File: config.mk
export PLATFORM = ihp-sg13g2
export DESIGN_NAME = fp_float2int
export DESIGN_NICKNAME = d
export VERILOG_FILES = /design/src/rtl/fp_float2int_pkg.sv /design/src/rtl/fp_dl16_classify.sv /design/src/rtl/fp_float2int.sv
export SDC_FILE = /design/constraint.sdc
export NUM_CORES = 1
export LEC_CHECK = 0
export ABC_AREA = 1
export ABC_CLOCK_PERIOD_IN_PS = 3300
export BUFFER_PORTS_ARGS = -buffer_cell sg13g2_buf_4
export CAP_MARGIN = 20
export CELL_PAD_IN_SITES_DETAIL_PLACEMENT = 1
export CELL_PAD_IN_SITES_GLOBAL_PLACEMENT = 1
export CORE_MARGIN = 22
export CORE_UTILIZATION = 25
export CTS_BUF_LIST = sg13g2_buf_16
export DETAILED_ROUTE_END_ITERATION = 6
export HOLD_SLACK_MARGIN = 0.06
export PLACE_DENSITY_LB_ADDON = 0.1
export SLEW_MARGIN = 20
export SYNTH_ARGS = -nofsm -noshare
export SYNTH_HDL_FRONTEND = slang
export SYNTH_HIERARCHICAL = 1
export SYNTH_SLANG_ARGS = --single-unit
File: constraint.sdc
create_clock -name clk -period 3.3 [get_ports clk]
set_input_delay 0.495 -clock clk [delete_from_list [all_inputs] [get_ports clk]]
set_output_delay 0.495 -clock clk [all_outputs]
set_load 0.01 [all_outputs]
File: src/rtl/fp_float2int_pkg.sv
`default_nettype none
// ==== fp_float2int_pkg: shared DLFloat16/int32 constants and types | Rev 1.0 ====
package fp_float2int_pkg;

  localparam int DL_EXP_W = 6;
  localparam int DL_MAN_W = 9;
  localparam int DL_BIAS  = 31;
  localparam int DL_SIG_W = DL_MAN_W + 1;

  localparam logic [14:0] DL_NAN_MAG = 15'h7FFF;

  localparam logic [31:0] INT32_MAX = 32'h7FFF_FFFF;
  localparam logic [31:0] INT32_MIN = 32'h8000_0000;

  typedef enum logic [1:0] {
    ST_IDLE  = 2'd0,
    ST_SHIFT = 2'd1,
    ST_SIGN  = 2'd2,
    ST_DONE  = 2'd3
  } state_t;

  typedef enum logic [2:0] {
    K_NORM  = 3'd0,
    K_ZERO  = 3'd1,
    K_NAN   = 3'd2,
    K_UNDER = 3'd3,
    K_MIN   = 3'd4,
    K_SAT   = 3'd5
  } kind_t;

endpackage
`default_nettype wire

File: src/rtl/fp_dl16_classify.sv
`default_nettype none
// ==== fp_dl16_classify: DLFloat16 field split, class and alignment shift | Rev 1.0 ====
module fp_dl16_classify
  import fp_float2int_pkg::*;
#(
  parameter int EXP_W = DL_EXP_W,
  parameter int MAN_W = DL_MAN_W,
  parameter int BIAS  = DL_BIAS,
  parameter int INT_W = 32
) (
  input  logic [EXP_W+MAN_W:0] float_in,
  output kind_t                kind,
  output logic                 sign,
  output logic                 shift_left,
  output logic [4:0]           count,
  output logic [MAN_W:0]       sig
);

  localparam logic [EXP_W-1:0] BIAS_E = EXP_W'(BIAS);
  localparam logic [EXP_W-1:0] SAT_E  = EXP_W'(BIAS + INT_W - 1);
  localparam logic [EXP_W-1:0] LEFT_E = EXP_W'(BIAS + MAN_W);

  logic [EXP_W-1:0] exp_f;
  logic [MAN_W-1:0] man_f;

  assign sign  = float_in[EXP_W+MAN_W];
  assign exp_f = float_in[MAN_W +: EXP_W];
  assign man_f = float_in[MAN_W-1:0];
  assign sig   = {1'b1, man_f};

  // Priority order matters: zero and NaN encodings would otherwise fall into
  // the underflow and saturate ranges.
  always_comb begin
    kind       = K_NORM;
    shift_left = 1'b1;
    count      = 5'd0;
    if (float_in[EXP_W+MAN_W-1:0] == '0) begin
      kind = K_ZERO;
    end else if (float_in[EXP_W+MAN_W-1:0] == DL_NAN_MAG) begin
      kind = K_NAN;
    end else if (exp_f < BIAS_E) begin
      kind = K_UNDER;
    end else if (exp_f >= SAT_E) begin
      kind = (sign && man_f == '0 && exp_f == SAT_E) ? K_MIN : K_SAT;
    end else if (exp_f >= LEFT_E) begin
      count = 5'(exp_f - LEFT_E);
    end else begin
      shift_left = 1'b0;
      count      = 5'(LEFT_E - exp_f);
    end
  end

endmodule
`default_nettype wire

File: src/rtl/fp_float2int.sv
`default_nettype none
// ==== fp_float2int: DLFloat16 -> int32 (truncating), 1-bit/cycle aligner | Rev 1.0 ====
module fp_float2int
  import fp_float2int_pkg::*;
#(
  parameter int EXP_W = DL_EXP_W,
  parameter int MAN_W = DL_MAN_W,
  parameter int BIAS  = DL_BIAS,
  parameter int INT_W = 32
) (
  input  logic                 clk,
  input  logic                 rst,
  input  logic                 in_valid,
  output logic                 in_ready,
  input  logic [EXP_W+MAN_W:0] float_in,
  output logic                 out_valid,
  input  logic                 out_ready,
  output logic [INT_W-1:0]     int_out,
  output logic                 out_overflow,
  output logic                 out_invalid,
  output logic                 out_inexact
);

  kind_t            cls_kind;
  logic             cls_sign;
  logic             cls_left;
  logic [4:0]       cls_count;
  logic [MAN_W:0]   cls_sig;

  state_t           state;
  kind_t            kind_q;
  logic             sign_q;
  logic             left_q;
  logic [4:0]       cnt;
  logic [INT_W-1:0] mag;
  logic             sticky;

  fp_dl16_classify #(
    .EXP_W (EXP_W),
    .MAN_W (MAN_W),
    .BIAS  (BIAS),
    .INT_W (INT_W)
  ) u_classify (
    .float_in   (float_in),
    .kind       (cls_kind),
    .sign       (cls_sign),
    .shift_left (cls_left),
    .count      (cls_count),
    .sig        (cls_sig)
  );

  always_ff @(posedge clk) begin
    if (rst) begin
      state        <= ST_IDLE;
      in_ready     <= 1'b1;
      out_valid    <= 1'b0;
      int_out      <= '0;
      out_overflow <= 1'b0;
      out_invalid  <= 1'b0;
      out_inexact  <= 1'b0;
      kind_q       <= K_ZERO;
      sign_q       <= 1'b0;
      left_q       <= 1'b1;
      cnt          <= 5'd0;
      mag          <= '0;
      sticky       <= 1'b0;
    end else begin
      case (state)
        ST_IDLE: begin
          if (in_valid) begin
            kind_q   <= cls_kind;
            sign_q   <= cls_sign;
            left_q   <= cls_left;
            cnt      <= cls_count;
            mag      <= INT_W'(cls_sig);
            sticky   <= 1'b0;
            in_ready <= 1'b0;
            state    <= (cls_count != 5'd0) ? ST_SHIFT : ST_SIGN;
          end
        end
        ST_SHIFT: begin
          if (left_q) begin
            mag <= mag << 1;
          end else begin
            mag    <= mag >> 1;
            sticky <= sticky | mag[0];
          end
          cnt <= cnt - 5'd1;
          if (cnt == 5'd1) state <= ST_SIGN;
        end
        ST_SIGN: begin
          out_overflow <= 1'b0;
          out_invalid  <= 1'b0;
          out_inexact  <= 1'b0;
          case (kind_q)
            K_ZERO:  int_out <= '0;
            K_NAN: begin
              int_out     <= INT_W'(INT32_MIN);
              out_invalid <= 1'b1;
            end
            K_UNDER: begin
              int_out     <= '0;
              out_inexact <= 1'b1;
            end
            K_MIN:   int_out <= INT_W'(INT32_MIN);
            K_SAT: begin
              int_out      <= sign_q ? INT_W'(INT32_MIN) : INT_W'(INT32_MAX);
              out_overflow <= 1'b1;
            end
            default: begin
              // Aligned magnitude is below 2^31, so negation never wraps.
              int_out     <= sign_q ? -mag : mag;
              out_inexact <= sticky;
            end
          endcase
          out_valid <= 1'b1;
          state     <= ST_DONE;
        end
        ST_DONE: begin
          if (out_ready) begin
            out_valid <= 1'b0;
            in_ready  <= 1'b1;
            state     <= ST_IDLE;
          end
        end
        default: state <= ST_IDLE;
      endcase
    end
  end

endmodule
`default_nettype wire

==> metrics.csv, run 1 <==
stage;metric;value;unit
status;run_status;finished, violations left;
status;violations;fanout limit;
grt;grt-busiest-layer;Metal2;
floorplanning;die_h;235;µm
hold_path;min_path_cells;2;
routing;finalWirelength;22900;µm
synth;synth.distinct_cells;31;
setup_path;path_cells;nor2_2, nand4_1, nor3_2, nand4_1, nor3_2, nand4_1, nor3_2, nand3_1, nand3_1, nand3_1, a21oi_2;
hold_path;whs_endpoint;sticky;
cts;cts_tree;built;
setup_path;crit_buf_inv;0;
sta;fin_hold_ws;0.296;ns
grt;grtUsagemetal4;0;%
floorplanning;design.die.area;55200;µm²
setup_path;arrival;2.53;ns
setup_path;end_kind;flop;
cts;cts-resized-gates;0;
grt;grt_util_metal2;13.3;%
final_layout;num-nets-final;866;
setup_path;crit_type;flop to flop;
grt;grt_pass1_vias;5451;
sta;tightest_slew;0.588;ns
hold_path;hold_path_class;flop to flop;
setup_path;r2r_cells;11;
floorplanning;dieWidth;235;µm
grt;grt_use_metal3;10.0;%
cts;postCtsSetupBuffers;0;
cts;ctsHoldBuffers;0;
setup_path;start_kind;flop;
grt;grt_max_degree;17;
final_layout;layout_common_cells;119 x nand2_1, 113 x a21oi_1, 83 x tiehi;
sta;fin_tns_setup;0;ns
placement;dp_hpwl;18300;µm
cts;cts_root_buf;buf_16;
power;power_leakage;1510;nW
sta;relSlewSlack;76.6;%
routing;drtIter0Drc;165;
cts;clk_pin_slew_worst_paths;0.03;ns
synth;synth_area_per_cell;13.3;µm²
final_layout;drive_gt1_share;9.79;%
setup_path;slowest_delay;0.39;ns
sta;fin_skew;0.0105;ns
synth;netlist_area;9110;µm²
cts;htreeDepth;4;
sta;fin_crit_sh;74.0;%
power;ir_worst_vdd;2.72;mV
placement;gp_congestion;0.487;
grt;antenna_found_initial;0;
final_layout;antenna_cells;0;
cts;clk_path_buf_depth;2;
floorplanning;core_area;36000;µm²
setup_path;cp_top_family;simple AND/OR/NAND/NOR gates;
floorplanning;rows;50;
setup_path;r2r_start;mag[1];
sta;finalSetupViolCount;0;
placement;io_buffer_count;56;
sta;rsz0062_at_grt;false;
final_layout;final_util;31.5;%
final_layout;syn_to_final_growth;24.6;%
cts;clk-insertion-delay-late;0.22;ns
grt;overflow;0;
sta;hold_violations;0;
sta;max_freq;410;MHz
floorplanning;start_util;25.3;%
cts;cts.sinks;82;
synth;yosys_warnings;4;
routing;ant_nets;0;
synth;ys_seq_area_share;44.1;%
power;p_per_area;307;nW/µm²
hold_path;min_from;sticky;
synth;synthCells;687;
synth;ys_ff_latch;82;
sta;fin_crit;2.44;ns
floorplanning;taps;0;
sta;drv_slew;0;
grt;grt_pass1_wl;36100;µm
final_layout;fill_cells;2707;
setup_path;reg2reg_setup_slack;0.86;ns
cts;numCtsBuffers;17;
routing;drt-pass1-iter-count;4;
setup_path;cp.depth;11;
routing;drcViolationCount;0;
routing;avgViaCountPerCell;5.70;
setup_path;crit_required;3.39;ns
routing;vias;4893;
setup_path;critPathMaxFanout;6;
setup_path;cpMaxStageDelayCell;nand4_1;
run;max-cap-violations;0;
setup_path;reg2reg_to;int_out[31];
grt;grt_usage;5.75;%
routing;wl_per_cell;26.7;µm
final_layout;layout_commonest_cell;nand2_1;
floorplanning;num_io_pins;57;
sta;drv_fanout;1;
[report_power, final]
part / internal, W / total [W] / switching, W
Sequential: 0.00155 / 0.00163 / 0.0000779
Clock: 0.000755 / 0.00111 / 0.000353
Combinational: 0.000280 / 0.000750 / 0.000470
[through the flow]
stage	setup WS [ns]	cells	power, W	area, µm²
after global routing	0.539	858	0.00369	11400
after floorplan	1.53	768	0.00209	9700
after global placement	0.960	827	0.00240	10500
after CTS	0.847	858	0.00354	11400
final	0.859	858	0.00349	11400
after detailed placement	0.856	827	0.00240	10500
[layer usage]
layer | share of wire [%] | wire, µm
Metal4 | 0.52 | 120
Metal3 | 48 | 11000
Metal5 | 0 | 0
Metal2 | 52 | 11800
[worst min-delay path: stages, from the launching register on]
cell      delay [ns]
dfrbpq_1        0.18
a21oi_1         0.05
nor3_1          0.03
[cell families (layout without fill, tap and decap cells)]
family | Yosys count | count (layout) | share of synthesized area, %
AO/OA/AOI/OAI | 204 | 204 | 20.9
XOR/XNOR | 3 | 3 | 0.478
buffers and inverters | 120 | 210 | 8.62
flip-flops | 82 | 82 | 44.1
multiplexers | 1 | 1 | 0.199
other | 2 | 83 | 0.159
AND/OR/NAND/NOR | 275 | 275 | 25.6
[sequential cells by signal (all words and copies together) (netlist names)]
signal and count:
in_ready 1, int_out 32, left_q 1, out_overflow 1
mag 32, state 2, kind_q 3, out_inexact 1
sign_q 1, out_invalid 1, sticky 1, cnt 5
out_valid 1
[area by class of cell]
class,instances,area (µm²),area share (%)
clock buffer,17,771,6.79
clock inverter,14,76.2,0.671
inverter,65,361,3.18
multi-input combinational,483,4300,37.8
sequential,82,4020,35.4
tie,83,602,5.30
timing repair buffer,114,1240,10.9
[worst max path at each step]
stage	from	to
finish	mag[1]	int_out[31]
global route	mag[1]	int_out[29]
CTS	mag[1]	int_out[31]
detailed placement	mag[1]	int_out[31]
global placement	mag[1]	int_out[29]
floorplan	mag[1]	int_out[29]
[Yosys cell counts]
cell type  count  share of area, %
inv_2          1             0.080
tiehi          2              0.16
nand3_1       70               7.0
nor2_1        32               2.5
a21oi_1      113                11
inv_1         63               3.8
and2_1         1              0.10
nand3b_1      19               2.6
nor4_1         3              0.36
nand2_2        2              0.24
nor2b_1        3              0.30
mux2_1         1              0.20
nor3_1         6              0.60
xnor2_1        3              0.48
nand2b_1      11               1.1
or2_1          1              0.10
dfrbpq_1      82                44
a21oi_2        2              0.32
buf_1         52               4.1
nor3_2         3              0.54
a21o_1         1              0.14
a22oi_1       10               1.2
buf_4          1              0.16
buf_8          1              0.26
inv_4          1              0.12
o21ai_1       74               7.4
nor2_2         1              0.12
a221oi_1       4              0.64
buf_2          1              0.10
nand4_1        4              0.48
nand2_1      119               9.5
Note: power is estimated with default switching activity, not from simulation.
==> run 2: changes to the inputs <==
--- a/config.mk
+++ b/config.mk
@@ -6,7 +6,7 @@
 export NUM_CORES = 1
 export LEC_CHECK = 0
 export ABC_AREA = 1
-export ABC_CLOCK_PERIOD_IN_PS = 3300
+export ABC_CLOCK_PERIOD_IN_PS = 2060
 export BUFFER_PORTS_ARGS = -buffer_cell sg13g2_buf_4
 export CAP_MARGIN = 20
 export CELL_PAD_IN_SITES_DETAIL_PLACEMENT = 1
==> constraint.sdc (replaced) <==
create_clock -name clk -period 2.06 [get_ports clk]
set_input_delay 0.309 -clock clk [delete_from_list [all_inputs] [get_ports clk]]
set_output_delay 0.309 -clock clk [all_outputs]
set_load 0.01 [all_outputs]
==> run 2 against run 1 <==
Effect of this change:
- clock-buffer cell count is the same
- final area is 1.2% higher
- via count grew 1.2%
- the run still ends with fanout limit unresolved
- register-to-register slack worse by 0.70 ns
- sequential share of layout area fell by 0.41 points
==> metrics.csv, run 2 (synthesis gave the netlist of run 1 again) <==
stage;metric;value;unit
sta;finalSetupViolCount;0;
setup_path;path_cells;nor2_2, nand4_1, nor3_2, nand4_1, nor3_2, nand4_1, nor3_2, buf_1, nand2_1, a21oi_1, nand3b_1, a21oi_1;
setup_path;reg2reg_setup_slack;0.16;ns
floorplanning;start_util;25.3;%
sta;fin_skew;0.0266;ns
setup_path;crit_required;2.17;ns
placement;place_area;10600;µm²
routing;drcViolationCount;0;
routing;finalWirelength;23600;µm
cts;cts.sinks;82;
final_layout;fin_cells;876;
setup_path;end_kind;flop;
setup_path;r2r_cells;12;
power;pwr-share-comb;22.3;%
power;internal-power;0.00417;W
sta;fin_crit;1.90;ns
setup_path;cpMaxStageDelayCell;dfrbpq_1;
cts;clk_path_buf_depth;2;
setup_path;arrival;2.02;ns
placement;io_buffer_count;56;
final_layout;antenna_cells;0;
placement;dp.cells;836;
routing;drt-pass1-iter-count;4;
floorplanning;num_io_pins;57;
final_layout;final_cell_area;11500;µm²
setup_path;slowest_delay;0.21;ns
cts;ctsHoldBuffers;0;
sta;drv_slew;0;
routing;wl_metal2;12600;µm
final_layout;regArea;4020;µm²
grt;grt_pass1_vias;5453;
sta;fin_tns_setup;0;ns
routing;avgViaCountPerCell;5.66;
setup_path;critPathMaxFanout;4;
final_layout;syn_to_final_growth;26.2;%
setup_path;r2r_start;mag[0];
cts;cts_root_buf;buf_16;
sta;max_freq;525;MHz
final_layout;fill_cells;2693;
power;p_per_area;491;nW/µm²
power;ir_worst_vdd;4.93;mV
final_layout;drive_gt1_share;10.2;%
status;run_status;finished, violations left;
floorplanning;dieWidth;235;µm
setup_path;start_kind;flop;
floorplanning;core_area;36000;µm²
placement;gp_congestion;0.489;
floorplanning;die_h;235;µm
final_layout;layout_common_cells;119 x nand2_1, 113 x a21oi_1, 83 x tiehi;
hold_path;hold_path_class;input port to flop;
sta;fin_crit_sh;92.5;%
routing;route.metal4.wl;115;µm
sta;tightest_slew;0.278;ns
cts;cts_tree;built;
status;violations;fanout limit;
setup_path;crit_type;flop to flop;
setup_path;cp-endpoint;int_out[26];
floorplanning;design.die.area;55200;µm²
grt;grt_usage;5.91;%
power;power_leakage;1510;nW
sta;drv_fanout;1;
cts;htreeDepth;4;
final_layout;num-nets-final;884;
final_layout;top_regs;int_out (32), mag (32), cnt (5);
sta;relSlewSlack;88.9;%
placement;dp_hpwl;18700;µm
grt;grt_max_degree;17;
grt;overflow;0;
sta;hold_violations;0;
floorplanning;rows;50;
floorplanning;taps;0;
cts;clk_pin_slew_worst_paths;0.03;ns
setup_path;critPathLaunch;mag[0];
power;swShare;26.1;%
grt;antenna_found_initial;0;
power;power.share.clock;31.5;%
setup_path;reg2reg_to;int_out[26];
routing;drtIter0Drc;163;
cts;numCtsBuffers;17;
final_layout;multiInputGateArea;4300;µm²
routing;dr_wl_metal3;10800;µm
grt;grt_pass1_wl;37100;µm
sta;rsz0062_at_grt;true;
power;pwr-share-seq;46.2;%
cts;clk-insertion-delay-late;0.23;ns
routing;ant_nets;0;
power;switchingPower;0.00147;W
final_layout;layout_commonest_cell;nand2_1;
routing;wl_per_cell;26.9;µm
run;max-cap-violations;0;
routing;vias;4954;
-- run 2: cell count changes in the layout (fill, tap and decap cells not counted) --
cell      change
dfrbpq_1      -1
buf_1        +16
inv_1         -2
buf_2         +2
inv_2         +2
dfrbpq_2      +1
-- run 2: metrics by stage --
stage / util (%) / total power [W] / worst slack [ns] / hold slack, ns
final: 31.9 / 0.00564 / 0.155 / 0.247
after global routing: 31.9 / 0.00597 / -0.00654 / 0.165
after CTS: 31.7 / 0.00570 / 0.164 / 0.223
after detailed placement: 29.4 / 0.00389 / 0.176 / 0.298
after global placement: 29.4 / 0.00387 / 0.278 / 0.296
after floorplan: - / 0.00335 / 0.289 / 0.265
-- run 2: routing by layer --
layer   share of wire, %  vias up  GRT usage [%]
Metal1                 -     2669              -
Metal2                54     2265           14.5
Metal3                46       20           9.66
Metal4              0.49        0              0
Metal5                 0        -              0
-- run 2: critical path: cells and delay by family (launching register included) --
| kind | cells | cell delay, ns |
|---|---|---|
| AND/OR/NAND/NOR | 9 | 1.31 |
| flip-flops | 1 | 0.21 |
| AO/OA/AOI/OAI | 2 | 0.14 |
| buffers and inverters | 1 | 0.12 |
-- run 2: how the worst min path moves through the flow --
stage | to | slack (ns) | start | cells past startpoint
finish | mag[24] | 0.25 | rst | 2
global route | mag[24] | 0.17 | rst | 2
CTS | mag[24] | 0.22 | rst | 2
detailed placement | sticky | 0.30 | sticky | 2
global placement | sticky | 0.30 | sticky | 2
floorplan | sticky | 0.26 | sticky | 2
-- run 2: final cells by class --
| class | count | share of cell area, % |
|---|---|---|
| sequential | 82 | 34.9 |
| clock buffer | 17 | 6.71 |
| tie | 83 | 5.24 |
| timing repair buffer | 132 | 11.9 |
| clock inverter | 14 | 0.663 |
| inverter | 65 | 3.17 |
| multi-input combinational | 483 | 37.4 |
-- run 2: what timing repair did --
| item | in CTS | in global routing |
|---|---|---|
| resized for setup | 0 | 3 |
| endpoints found under the setup margin | 0 | 5 |
| setup buffers | 0 | 9 |
-- run 2: power groups by stage --
stage | registers (W) | logic, W | clock network, W
finish | 0.00261 | 0.00126 | 0.00178
global route | 0.00263 | 0.00143 | 0.00190
CTS | 0.00261 | 0.00126 | 0.00182
detailed placement | 0.00263 | 0.00126 | 0
global placement | 0.00262 | 0.00124 | 0
floorplan | 0.00261 | 0.000739 | 0
==> run 3: changes to the inputs <==
--- a/config.mk
+++ b/config.mk
@@ -5,7 +5,7 @@
 export SDC_FILE = /design/constraint.sdc
 export NUM_CORES = 1
 export LEC_CHECK = 0
-export ABC_AREA = 1
+export ABC_AREA = 0
 export ABC_CLOCK_PERIOD_IN_PS = 2060
 export BUFFER_PORTS_ARGS = -buffer_cell sg13g2_buf_4
 export CAP_MARGIN = 20
==> run 3 against run 2 <==
Effect of this change:
- the flow still finishes with violations (fanout limit)
- sequential share of layout area shrank 2.0 points
- setup slack improved by 0.33 ns
- global-route usage down 0.36 points
- non-clock buffer count fell by 2
- sequential power down 3%
- clock-buffer cell count unchanged
- combinational power shrank 12%
- utilization is 2.1 points lower
- final cell count is 1.3% lower
- final area rose by 6.2%
- via count up 6.0%
- critical endpoint is now int_out[4]
==> metrics.csv, run 3 <==
stage;metric;value;unit
status;run_status;finished, violations left;
status;violations;fanout limit;
final_layout;antenna_cells;0;
synth;synthTopCellsByCount;82 x dfrbpq_1, 66 x nand2_1, 57 x nor2_1;
hold_path;hold_path_class;input port to flop;
final_layout;final_cell_area;12200;µm²
setup_path;crit_required;2.15;ns
floorplanning;num_io_pins;57;
synth;synth_top_area_cell;dfrbpq_1;
setup_path;path_cells;buf_1, nand2_1, nand2_1, buf_1, buf_1, a21oi_1, nor2_1;
placement;pre_cts_ws;0.445;ns
cts;clk_path_buf_depth;2;
grt;antenna_found_initial;0;
cts;clk_pin_slew_worst_paths;0.03;ns
floorplanning;design.die.area;61800;µm²
cts;cts-resized-gates;0;
placement;place_area;11400;µm²
sta;finalSetupViolCount;0;
cts;postCtsSetupBuffers;0;
routing;wl_per_cell;28.9;µm
setup_path;end_kind;flop;
final_layout;drive_gt1_share;11.1;%
sta;hold_violations;0;
synth;ys_ff_latch;82;
synth;yosys-top-cells-area;dfrbpq_1 38%, mux2_1 5.6%, a21oi_1 4.9%, nand2_1 4.6%, o21ai_1 4.3%;
power;ir_worst_vdd;11.2;mV
cts;ctsHoldBuffers;0;
sta;rsz0062_at_grt;false;
setup_path;slowest_delay;0.28;ns
synth;netlist_area;10500;µm²
sta;fin_hold_ws;0.268;ns
synth;ys_seq_area_share;38.4;%
synth;yosysTopAreaCellShare;38.4;%
grt;overflow;0;
setup_path;crit_type;flop to flop;
cts;htreeDepth;4;
cts;cts_tree;built;
final_layout;layout_commonest_cell;tiehi;
setup_path;start_kind;flop;
synth;yosys_warnings;4;
setup_path;crit_buf_inv;3;
cts;numCtsBuffers;17;
setup_path;cp_top_family;simple AND/OR/NAND/NOR gates;
synth;synth.most_common_cell;dfrbpq_1;
routing;drtIter0Drc;240;
grt;grt_max_degree;17;
sta;drv_fanout;1;
final_layout;final_util;29.8;%
final_layout;top_regs;int_out (32), mag (32), cnt (5);
sta;fin_crit;1.57;ns
floorplanning;dieWidth;249;µm
final_layout;num-nets-final;873;
setup_path;reg2reg_setup_slack;0.49;ns
cts;cts.sinks;82;
sta;fin_skew;0.00381;ns
setup_path;arrival;1.67;ns
routing;ant_nets;0;
routing;drcViolationCount;0;
sta;final.setup.worst_slack;0.486;ns
grt;grt_usage;5.55;%
routing;finalWirelength;25000;µm
final_layout;syn_to_final_growth;16.7;%
placement;dp_hpwl;19600;µm
routing;avgViaCountPerCell;6.07;
run;max-cap-violations;0;
floorplanning;start_util;25.5;%
power;p_per_area;445;nW/µm²
grt;grt_pass1_wl;39700;µm
floorplanning;core_area;41000;µm²
sta;fin_tns_setup;0;ns
cts;clk-insertion-delay-late;0.22;ns
synth;synth_flop_cell;dfrbpq_1;
routing;drt-pass1-iter-count;5;
sta;drv_slew;0;
synth;synthCells;714;
setup_path;critPathMaxFanout;8;
setup_path;crit_top_cell;buf_1;
sta;fin_crit_sh;76.4;%
synth;synth.distinct_cells;35;
floorplanning;taps;0;
grt;grt_pass1_vias;5786;
routing;vias;5253;
setup_path;cpMaxStageDelayCell;nand2_1;
final_layout;layout_common_cells;83 x tiehi, 82 x dfrbpq_1, 68 x buf_1;
cts;cts_root_buf;buf_16;
synth;synth_area_per_cell;14.7;µm²
sta;relSlewSlack;80.2;%
floorplanning;rows;53;
placement;io_buffer_count;56;
sta;tightest_slew;0.496;ns
placement;gp_congestion;0.499;
floorplanning;die_h;249;µm
power;power_leakage;1780;nW
sta;max_freq;635;MHz
run 3: logic make-up (layout without fill, tap and decap cells):
kind of cell / count (synthesis) / count (layout) / synth area share [%]
xor+xnor: 10 / 10 / 1.39
flops: 82 / 82 / 38.4
compound gates: 163 / 163 / 15.9
buf+inv: 134 / 204 / 12.4
mux: 34 / 34 / 5.93
simple gates: 289 / 289 / 25.8
other cells: 2 / 83 / 0.139
run 3: per-stage QoR:
step           total power (W)  cells
6_report               0.00544    865
5_1_grt                0.00572    865
4_1_cts                0.00551    865
3_5_place_dp           0.00369    834
3_3_place_gp           0.00367    834
2_1_floorplan          0.00326    795
run 3: cell type report:
class                      count  area, µm²
tie                           83        602
timing repair buffer         130       1380
clock buffer                  17        771
fill                        3032      28800
sequential                    82       4020
inverter                      43        234
clock inverter                14       76.2
multi-input combinational    496       5130
run 3: worst paths after layout:
| check | from | endpoint | depth (start not counted) |
|---|---|---|---|
| min | rst | mag[25] | 2 |
| min reg2reg | sticky | sticky | 2 |
| max reg2reg | kind_q[2] | int_out[4] | 7 |
| max | kind_q[2] | int_out[4] | 7 |
run 3: per-layer routing:
metal | routed length, µm | track usage, % | share of wire (%)
Metal2 | 13500 | 13.5 | 54
Metal4 | 193 | 0 | 0.77
Metal3 | 11300 | 9.13 | 45
Metal5 | 1 | 0 | 0.0040
run 3: power breakdown:
group | internal [W] | switching (W) | total, W
clock | 0.00121 | 0.000580 | 0.00179
combinational | 0.000464 | 0.000649 | 0.00111
sequential | 0.00242 | 0.000113 | 0.00253
total | 0.00409 | 0.00134 | 0.00544
